## config.mk

```make
export PLATFORM = asap7
export DESIGN_NAME = alu_muldiv_unit
export DESIGN_NICKNAME = d
export VERILOG_FILES = /design/src/rtl/alu_pkg.sv /design/src/rtl/muldiv_iter.sv /design/src/rtl/alu_muldiv_unit.sv
export SDC_FILE = /design/constraint.sdc
export NUM_CORES = 2
export LEC_CHECK = 0
export BUFFER_PORTS_ARGS = -buffer_cell BUFx2_ASAP7_75t_R
export CAP_MARGIN = 20
export CORE_MARGIN = 0.75
export CORE_UTILIZATION = 59
export CORNER = BC
export DETAILED_ROUTE_END_ITERATION = 10
export PLACE_DENSITY_LB_ADDON = 0.3
export SYNTH_ARGS = -nofsm -noshare
export SYNTH_HDL_FRONTEND = slang
export SYNTH_HIERARCHICAL = 1
export SYNTH_MINIMUM_KEEP_SIZE = 0
export SYNTH_SLANG_ARGS = --single-unit
```

## constraint.sdc

```tcl
# times in ps, capacitances in fF
create_clock -name clk -period 1040 [get_ports clk]
set_input_delay 156 -clock clk [delete_from_list [all_inputs] [get_ports clk]]
set_output_delay 156 -clock clk [all_outputs]
set_load 2 [all_outputs]
```

## src/rtl/alu_pkg.sv

```systemverilog
// Shared types and constants for the execute-stage ALU with RV32M multiply/divide.
// Holds the ALU control decode so every stage sees one definition of the encoding.
package alu_pkg;

    typedef enum logic [3:0] {
        ALU_ADD  = 4'd0,
        ALU_SUB  = 4'd1,
        ALU_AND  = 4'd2,
        ALU_OR   = 4'd3,
        ALU_XOR  = 4'd4,
        ALU_SLT  = 4'd5,
        ALU_SLTU = 4'd6,
        ALU_SLL  = 4'd7,
        ALU_SRL  = 4'd8,
        ALU_SRA  = 4'd9
    } alu_ctrl_e;

    localparam logic [1:0] ALUOP_MEM    = 2'b00;
    localparam logic [1:0] ALUOP_BRANCH = 2'b01;
    localparam logic [1:0] ALUOP_RTYPE  = 2'b10;
    localparam logic [1:0] ALUOP_ITYPE  = 2'b11;

    localparam logic [6:0] FUNCT7_BASE   = 7'h00;
    localparam logic [6:0] FUNCT7_ALT    = 7'h20;
    localparam logic [6:0] FUNCT7_MULDIV = 7'h01;

    localparam logic [2:0] F3_MUL    = 3'b000;
    localparam logic [2:0] F3_MULH   = 3'b001;
    localparam logic [2:0] F3_MULHSU = 3'b010;
    localparam logic [2:0] F3_MULHU  = 3'b011;
    localparam logic [2:0] F3_DIV    = 3'b100;
    localparam logic [2:0] F3_DIVU   = 3'b101;
    localparam logic [2:0] F3_REM    = 3'b110;
    localparam logic [2:0] F3_REMU   = 3'b111;

    typedef enum logic [1:0] {
        ST_IDLE = 2'd0,
        ST_MUL  = 2'd1,
        ST_DIV  = 2'd2,
        ST_FIX  = 2'd3
    } state_e;

    typedef enum logic {
        MD_MUL = 1'b0,
        MD_DIV = 1'b1
    } md_op_e;

    // I-type has no SUBI: only funct7[5] matters there, and only for SRAI.
    function automatic alu_ctrl_e decode_alu(input logic [1:0] alu_op,
                                             input logic [2:0] f3,
                                             input logic [6:0] f7);
        logic alt;
        alt = (alu_op == ALUOP_RTYPE) ? (f7 == FUNCT7_ALT) : f7[5];
        case (alu_op)
            ALUOP_MEM:    return ALU_ADD;
            ALUOP_BRANCH: return ALU_SUB;
            default: begin
                case (f3)
                    3'b000:  return (alu_op == ALUOP_RTYPE && alt) ? ALU_SUB : ALU_ADD;
                    3'b001:  return ALU_SLL;
                    3'b010:  return ALU_SLT;
                    3'b011:  return ALU_SLTU;
                    3'b100:  return ALU_XOR;
                    3'b101:  return alt ? ALU_SRA : ALU_SRL;
                    3'b110:  return ALU_OR;
                    default: return ALU_AND;
                endcase
            end
        endcase
    endfunction

endpackage

```

## src/rtl/muldiv_iter.sv

```systemverilog
// Iterative unsigned datapath: shift-add multiply and restoring divide, one bit per cycle.
// Operands arrive as magnitudes; sign handling stays in the caller.
module muldiv_iter
    import alu_pkg::*;
#(
    parameter int XLEN = 32
) (
    input  logic            clk,
    input  logic            reset,
    input  logic            start,
    input  md_op_e          op,
    input  logic [XLEN-1:0] a_abs,
    input  logic [XLEN-1:0] b_abs,
    output logic            done,
    output logic [XLEN-1:0] hi,
    output logic [XLEN-1:0] lo
);

    localparam int CW = $clog2(XLEN);

    logic [2*XLEN-1:0] acc_q, acc_d;
    logic [XLEN-1:0]   opb_q;
    logic [CW-1:0]     cnt_q;
    logic              run_q;
    md_op_e            op_q;

    logic [XLEN:0]     mul_sum;
    logic [XLEN:0]     rem_sh;
    logic              fits;
    logic [XLEN-1:0]   rem_new;

    // Multiply keeps {partial, multiplier}; divide keeps {remainder, dividend/quotient}.
    always_comb begin
        // NOTE: every comb output gets a default first so no path can infer a latch.
        acc_d   = acc_q;
        mul_sum = {1'b0, acc_q[2*XLEN-1:XLEN]} + (acc_q[0] ? {1'b0, opb_q} : '0);
        rem_sh  = acc_q[2*XLEN-1:XLEN-1];
        fits    = (rem_sh >= {1'b0, opb_q});
        rem_new = fits ? (rem_sh[XLEN-1:0] - opb_q) : rem_sh[XLEN-1:0];
        if (op_q == MD_MUL)
            acc_d = {mul_sum, acc_q[XLEN-1:1]};
        else
            acc_d = {rem_new, acc_q[XLEN-2:0], fits};
    end

    assign done = run_q && (cnt_q == CW'(XLEN - 1));
    assign hi   = acc_q[2*XLEN-1:XLEN];
    assign lo   = acc_q[XLEN-1:0];

    always_ff @(posedge clk) begin
        // NOTE: sequential state uses non-blocking assignments so all registers update together.
        if (reset) begin
            acc_q <= '0;
            opb_q <= '0;
            cnt_q <= '0;
            run_q <= 1'b0;
            op_q  <= MD_MUL;
        end else if (start) begin
            acc_q <= {{XLEN{1'b0}}, a_abs};
            opb_q <= b_abs;
            cnt_q <= '0;
            run_q <= 1'b1;
            op_q  <= op;
        end else if (run_q) begin
            acc_q <= acc_d;
            cnt_q <= cnt_q + CW'(1);
            if (done)
                run_q <= 1'b0;
        end
    end

endmodule

```

## src/rtl/alu_muldiv_unit.sv

```systemverilog
// Execute-stage ALU: decodes ALUOp/funct3/funct7, runs basic ops in one cycle and
// RV32M ops through an iterative datapath, stalling issue via in_ready meanwhile.
module alu_muldiv_unit
    import alu_pkg::*;
#(
    parameter int XLEN     = 32,
    parameter bit FAST_MUL = 1'b0
) (
    input  logic            clk,
    input  logic            reset,
    input  logic            in_valid,
    output logic            in_ready,
    input  logic [1:0]      ALUOp,
    input  logic [2:0]      funct3,
    input  logic [6:0]      funct7,
    input  logic [XLEN-1:0] a,
    input  logic [XLEN-1:0] b,
    output logic            out_valid,
    output logic [XLEN-1:0] result,
    output logic            zero,
    output logic            busy
);

    localparam int SHW = $clog2(XLEN);
    localparam logic [XLEN-1:0] MOST_NEG = {1'b1, {(XLEN-1){1'b0}}};

    state_e          state_q, state_d;
    logic [XLEN-1:0] result_q, result_d;
    logic            zero_q, zero_d;
    logic            out_valid_q, out_valid_d;
    logic            want_hi_q, res_neg_q, is_mul_q;

    alu_ctrl_e       ctrl;
    logic [SHW-1:0]  shamt;
    logic [XLEN-1:0] alu_out;

    logic            accept, is_m, is_mul, is_div;
    logic            a_signed, b_signed, a_neg, b_neg;
    logic [XLEN-1:0] a_abs, b_abs;
    logic            want_hi, res_neg;
    logic            div_by_zero, div_ovf, div_special;
    logic [XLEN-1:0] special_res;
    logic [2*XLEN-1:0] prod_fast;
    logic [XLEN-1:0] fast_res;
    logic            one_cycle, start_iter;
    logic [XLEN-1:0] quick_res;

    logic            md_done;
    logic [XLEN-1:0] md_hi, md_lo;
    logic [2*XLEN-1:0] full_prod, full_sel;
    logic [XLEN-1:0] div_raw, fix_res;

    // ---------------- decode and basic ALU ----------------
    assign ctrl  = decode_alu(ALUOp, funct3, funct7);
    assign shamt = b[SHW-1:0];

    always_comb begin
        alu_out = a + b;
        unique case (ctrl)
            ALU_ADD:  alu_out = a + b;
            ALU_SUB:  alu_out = a - b;
            ALU_AND:  alu_out = a & b;
            ALU_OR:   alu_out = a | b;
            ALU_XOR:  alu_out = a ^ b;
            ALU_SLT:  alu_out = {{(XLEN-1){1'b0}}, $signed(a) < $signed(b)};
            ALU_SLTU: alu_out = {{(XLEN-1){1'b0}}, a < b};
            ALU_SLL:  alu_out = a << shamt;
            ALU_SRL:  alu_out = a >> shamt;
            ALU_SRA:  alu_out = $unsigned($signed(a) >>> shamt);
            default:  alu_out = a + b;
        endcase
    end

    // ---------------- M-extension operand preparation ----------------
    assign accept = in_valid && in_ready;
    assign is_m   = (ALUOp == ALUOP_RTYPE) && (funct7 == FUNCT7_MULDIV);
    assign is_mul = is_m && !funct3[2];
    assign is_div = is_m &&  funct3[2];

    // MUL takes the low half, which is sign-agnostic, so it runs unsigned.
    assign a_signed = is_mul ? (funct3 == F3_MULH || funct3 == F3_MULHSU) : !funct3[0];
    assign b_signed = is_mul ? (funct3 == F3_MULH) : !funct3[0];
    assign a_neg    = a_signed && a[XLEN-1];
    assign b_neg    = b_signed && b[XLEN-1];
    assign a_abs    = a_neg ? -a : a;
    assign b_abs    = b_neg ? -b : b;

    assign want_hi  = is_mul ? (funct3 != F3_MUL) : funct3[1];
    assign res_neg  = (is_div && funct3[1]) ? a_neg : (a_neg ^ b_neg);

    assign div_by_zero = (b == '0);
    assign div_ovf     = a_signed && (a == MOST_NEG) && (b == '1);
    assign div_special = is_div && (div_by_zero || div_ovf);
    assign special_res = div_by_zero ? (funct3[1] ? a : '1)
                                     : (funct3[1] ? '0 : a);

    assign prod_fast = {{XLEN{a_neg}}, a} * {{XLEN{b_neg}}, b};
    assign fast_res  = want_hi ? prod_fast[2*XLEN-1:XLEN] : prod_fast[XLEN-1:0];

    assign one_cycle  = !is_m || div_special || (is_mul && FAST_MUL);
    assign start_iter = accept && is_m && !one_cycle;
    assign quick_res  = !is_m ? alu_out : (div_special ? special_res : fast_res);

    muldiv_iter #(.XLEN(XLEN)) u_muldiv_iter (
        .clk   (clk),
        .reset (reset),
        .start (start_iter),
        .op    (is_mul ? MD_MUL : MD_DIV),
        .a_abs (a_abs),
        .b_abs (b_abs),
        .done  (md_done),
        .hi    (md_hi),
        .lo    (md_lo)
    );

    // Multiply sign is applied to the whole product before choosing a half.
    assign full_prod = {md_hi, md_lo};
    assign full_sel  = res_neg_q ? -full_prod : full_prod;
    assign div_raw   = want_hi_q ? md_hi : md_lo;
    assign fix_res   = is_mul_q ? (want_hi_q ? full_sel[2*XLEN-1:XLEN] : full_sel[XLEN-1:0])
                                : (res_neg_q ? -div_raw : div_raw);

    // ---------------- FSM ----------------
    always_ff @(posedge clk) begin
        if (reset)
            state_q <= ST_IDLE;
        else
            state_q <= state_d;
    end

    always_comb begin
        state_d = state_q;
        unique case (state_q)
            ST_IDLE: if (start_iter) state_d = is_mul ? ST_MUL : ST_DIV;
            ST_MUL,
            ST_DIV:  if (md_done) state_d = ST_FIX;
            ST_FIX:  state_d = ST_IDLE;
            default: state_d = ST_IDLE;
        endcase
    end

    always_comb begin
        in_ready = (state_q == ST_IDLE);
        busy     = !in_ready;
    end

    // ---------------- result register ----------------
    always_comb begin
        result_d    = result_q;
        zero_d      = zero_q;
        out_valid_d = 1'b0;
        if (accept && one_cycle) begin
            result_d    = quick_res;
            zero_d      = (quick_res == '0);
            out_valid_d = 1'b1;
        end else if (state_q == ST_FIX) begin
            result_d    = fix_res;
            zero_d      = (fix_res == '0);
            out_valid_d = 1'b1;
        end
    end

    always_ff @(posedge clk) begin
        if (reset) begin
            result_q    <= '0;
            zero_q      <= 1'b1;
            out_valid_q <= 1'b0;
            want_hi_q   <= 1'b0;
            res_neg_q   <= 1'b0;
            is_mul_q    <= 1'b0;
        end else begin
            result_q    <= result_d;
            zero_q      <= zero_d;
            out_valid_q <= out_valid_d;
            if (start_iter) begin
                want_hi_q <= want_hi;
                res_neg_q <= res_neg;
                is_mul_q  <= is_mul;
            end
        end
    end

    assign out_valid = out_valid_q;
    assign result    = result_q;
    assign zero      = zero_q;

endmodule

```

==> parameters.txt <==
Parameter                              Value

GRT
  Wire length of the first global-routing pass    44,800 µm
  Via count of the first global-routing pass    76,339
  Total routing resource utilization after global routing    20.1%
  Pin count of the biggest net entering global routing    67
  Final global-route overflow total    0

Synth
  Fraction of post-synthesis cell area in the top cell type by area    20.9%
  Commonest register cell after synthesis    DFFHQNx1
  Share of async-settable or async-resettable flops after synthesis    0%
  Mapped Nets    10,536
  Synthesized flop and latch total    142
  Dominant cell type by area after synthesis    FAx1
  Largest cells by area after synthesis    FAx1, AND2x2, INVx1
  Number of instances in the synthesized netlist    9,438
  Post-synthesis cell area    995 µm²
  Synthesized area divided by synthesized cell count    0.105 µm²
  Share of synthesized area occupied by flip-flops and latches    4.16%
  Total of warnings raised by yosys    33
  Count of unique library cells instantiated by Yosys    57

Placed design
  # port buffers    114
  Dpl cell area    0.00101 mm²
  Final GP Congestion    0.763
  Half-perimeter wire length of the detailed placement result    25,500 µm

Min path
  Startpoint of the most critical hold path    u_muldiv_iter/cnt_q[1]$_SDFFE_PP0P_
  Worst Hold Class    reg -> reg
  WHS Endpoint    u_muldiv_iter/cnt_q[1]$_SDFFE_PP0P_
  Hold Crit Depth    2

Clocking
  Maximum count of clock buffers along a single path    2
  CTS clk-pin slew, worst paths    13 ps
  Total number of clock tree sinks    142
  Hold_buf cts    0
  Total clock buffers created by CTS    17
  Clock latency reported for the late side of the worst-skew pair    66 ps
  Clock root buffer    BUFx8
  Number of gates resized after CTS    0
  Total setup buffers inserted after CTS    0
  H-Tree Depth    4
  Clock tree from TritonCTS    done

STA
  Setup Skew    8.46 ps
  RSZ-0062 raised after global routing    false
  Final period util    98.6%
  # setup viols final    0
  Relative slew margins    24.2%
  Minimum clock period after layout    1026 ps
  Max-slew violations    0
  Final hold violations    0
  Transition time at the pin with the least slew margin    243 ps
  Fmax    975 MHz

Layout
  Number of inserted diodes    0
  Most frequent cells in the layout    INVx1, AND2x2, FAx1
  Most frequent standard cell in the layout excluding fill and tap cells    INVx1
  Number of nets at the end of the flow    10,496
  Fraction of final layout cells sized beyond drive strength 1    40.1%
  Signed area change from the synthesized netlist to the final layout    2.35%
  Final core utilization    60.8%
  Post-route cell area    0.00102 mm²

Critical path
  Worst Path Arrival    1077 ps
  Source of the worst register-to-register timing path    u_muldiv_iter/acc_q[0]$_SDFFE_PP0P_
  Crit-path slowest cell    FAx1
  Endpoint class of the critical path    flop
  Worst R2R End    zero$_SDFFE_PP1P_
  Crit path largest cell delay    46 ps
  Buffer and inverter count on the worst path    12
  Register-to-register path setup slack    483 ps
  Worst-path maximum fanout    16
  Crit path max-delay family    simple AND/OR/NAND/NOR gates
  Data required time of the critical path    1091 ps
  Number of cells traversed by the worst register-to-register path    16
  Kind of critical path    in -> reg
  Type of element launching the critical path    input port

Routing
  Post-detailed-route DRC marker count    0
  Post-detailed-route count of antenna-violating nets    0
  Number of design-rule violations left by the first detailed-router iteration    2,421
  M3 routed WL    14,600 µm
  Wire length on M4    5790 µm
  Routed WL    30,800 µm
  WL M2    8020 µm
  Vias per Instance    8.49
  Wire length per cell    3.15 µm
  Number of detailed-route iterations in the first pass    6
  Vias    83,149

Floorplanning
  Number of ports placed on the die boundary    115
  Floorplan row count    151
  Horiz. Die Dim    42.6 µm
  Starting density of the core    59.4%
  Placeable Area    0.00167 mm²
  Die height    42.6 µm
  Area enclosed by the die boundary    0.00181 mm²

Job
  MaxCap Viol Count    0

Status
  Outcome    finished, final reports clean
[synthesized netlist by cell type (93+ instances only)]
master	instances
AND2x2	1325
AND3x1	184
AO21x1	509
AO221x1	93
AOI21x1	116
BUFx2	583
DFFHQNx1	142
FAx1	1019
INVx1	2046
MAJx2	189
NAND2x1	420
NOR2x1	287
OA211x2	285
OA21x2	326
OAI21x1	130
OR2x2	151
OR3x1	213
XNOR2x2	517
XOR2x2	216
[state kept, by name (all words and copies together), names as in the netlist]
register / flops
result: 32
state_q: 2
res_neg_q: 1
u_muldiv_iter/run_q: 1
out_valid: 1
u_muldiv_iter/opb_q: 32
u_muldiv_iter/acc_q: 64
zero: 1
is_mul_q: 1
u_muldiv_iter/op_q: 1
want_hi_q: 1
u_muldiv_iter/cnt_q: 5
[area by class of cell]
| class | instances | area (µm²) |
|---|---|---|
| Clock inverter | 12 | 2.89 |
| Fill cell | 9059 | 655 |
| Timing Repair Buffer | 579 | 51.5 |
| Inverter | 2070 | 91.1 |
| Sequential cell | 142 | 41.5 |
| Clock buffer | 20 | 6.30 |
| Tap cell | 378 | 11.0 |
| Multi-Input combinational cell | 6588 | 814 |
[worst max-delay path by stage]
stage               startpoint                end  depth (start not counted)  slack, ps
finish               funct7[3]  zero$_SDFFE_PP1P_                         42         14
global route         funct7[3]  zero$_SDFFE_PP1P_                         42      0.001
CTS                  funct7[3]  zero$_SDFFE_PP1P_                         39         37
detailed placement   funct7[3]  zero$_SDFFE_PP1P_                         39        -36
global placement     funct7[3]  zero$_SDFFE_PP1P_                         42        -30
floorplan            funct7[3]  zero$_SDFFE_PP1P_                         37         -5
[worst min-delay path, stage by stage, from the launching register on]
cell and delay (ps):
DFFHQNx1 41, OAI21x1 7, AND3x1 13
[cell families (layout without fill, tap and decap cells)]
logic type	count (synthesis)	in the layout	synth area share, %
xor+xnor	749	749	12.1
simple gates	2845	2845	25.7
compound gates	1786	1786	20.6
flops	142	142	4.16
buf+inv	2708	2681	14.0
fa+ha+maj	1208	1208	23.4
[layer usage]
layer | GRT usage [%] | part of all wire (%)
M3 | 40.3 | 47
M5 | 8.32 | 7.1
M2 | 41.0 | 26
M7 | 0.656 | 0.39
M6 | 0.202 | 0.30
M4 | 8.79 | 19
[through the flow]
stage          hold WS, ps  worst slack, ps  TNS, ps  instances
5_1_grt               50.1         0.000999        0       9789
2_1_floorplan         45.9            -4.62    -4.62       9438
3_3_place_gp          46.9            -30.0    -44.1       9756
4_1_cts               48.5             37.1        0       9788
3_5_place_dp          48.0            -36.2    -77.9       9756
6_report              48.9             14.4        0       9789
Power is left out: the tool's default activity adds up to more than one toggle a clock period on the data nets, which glitch-free logic cannot reach.
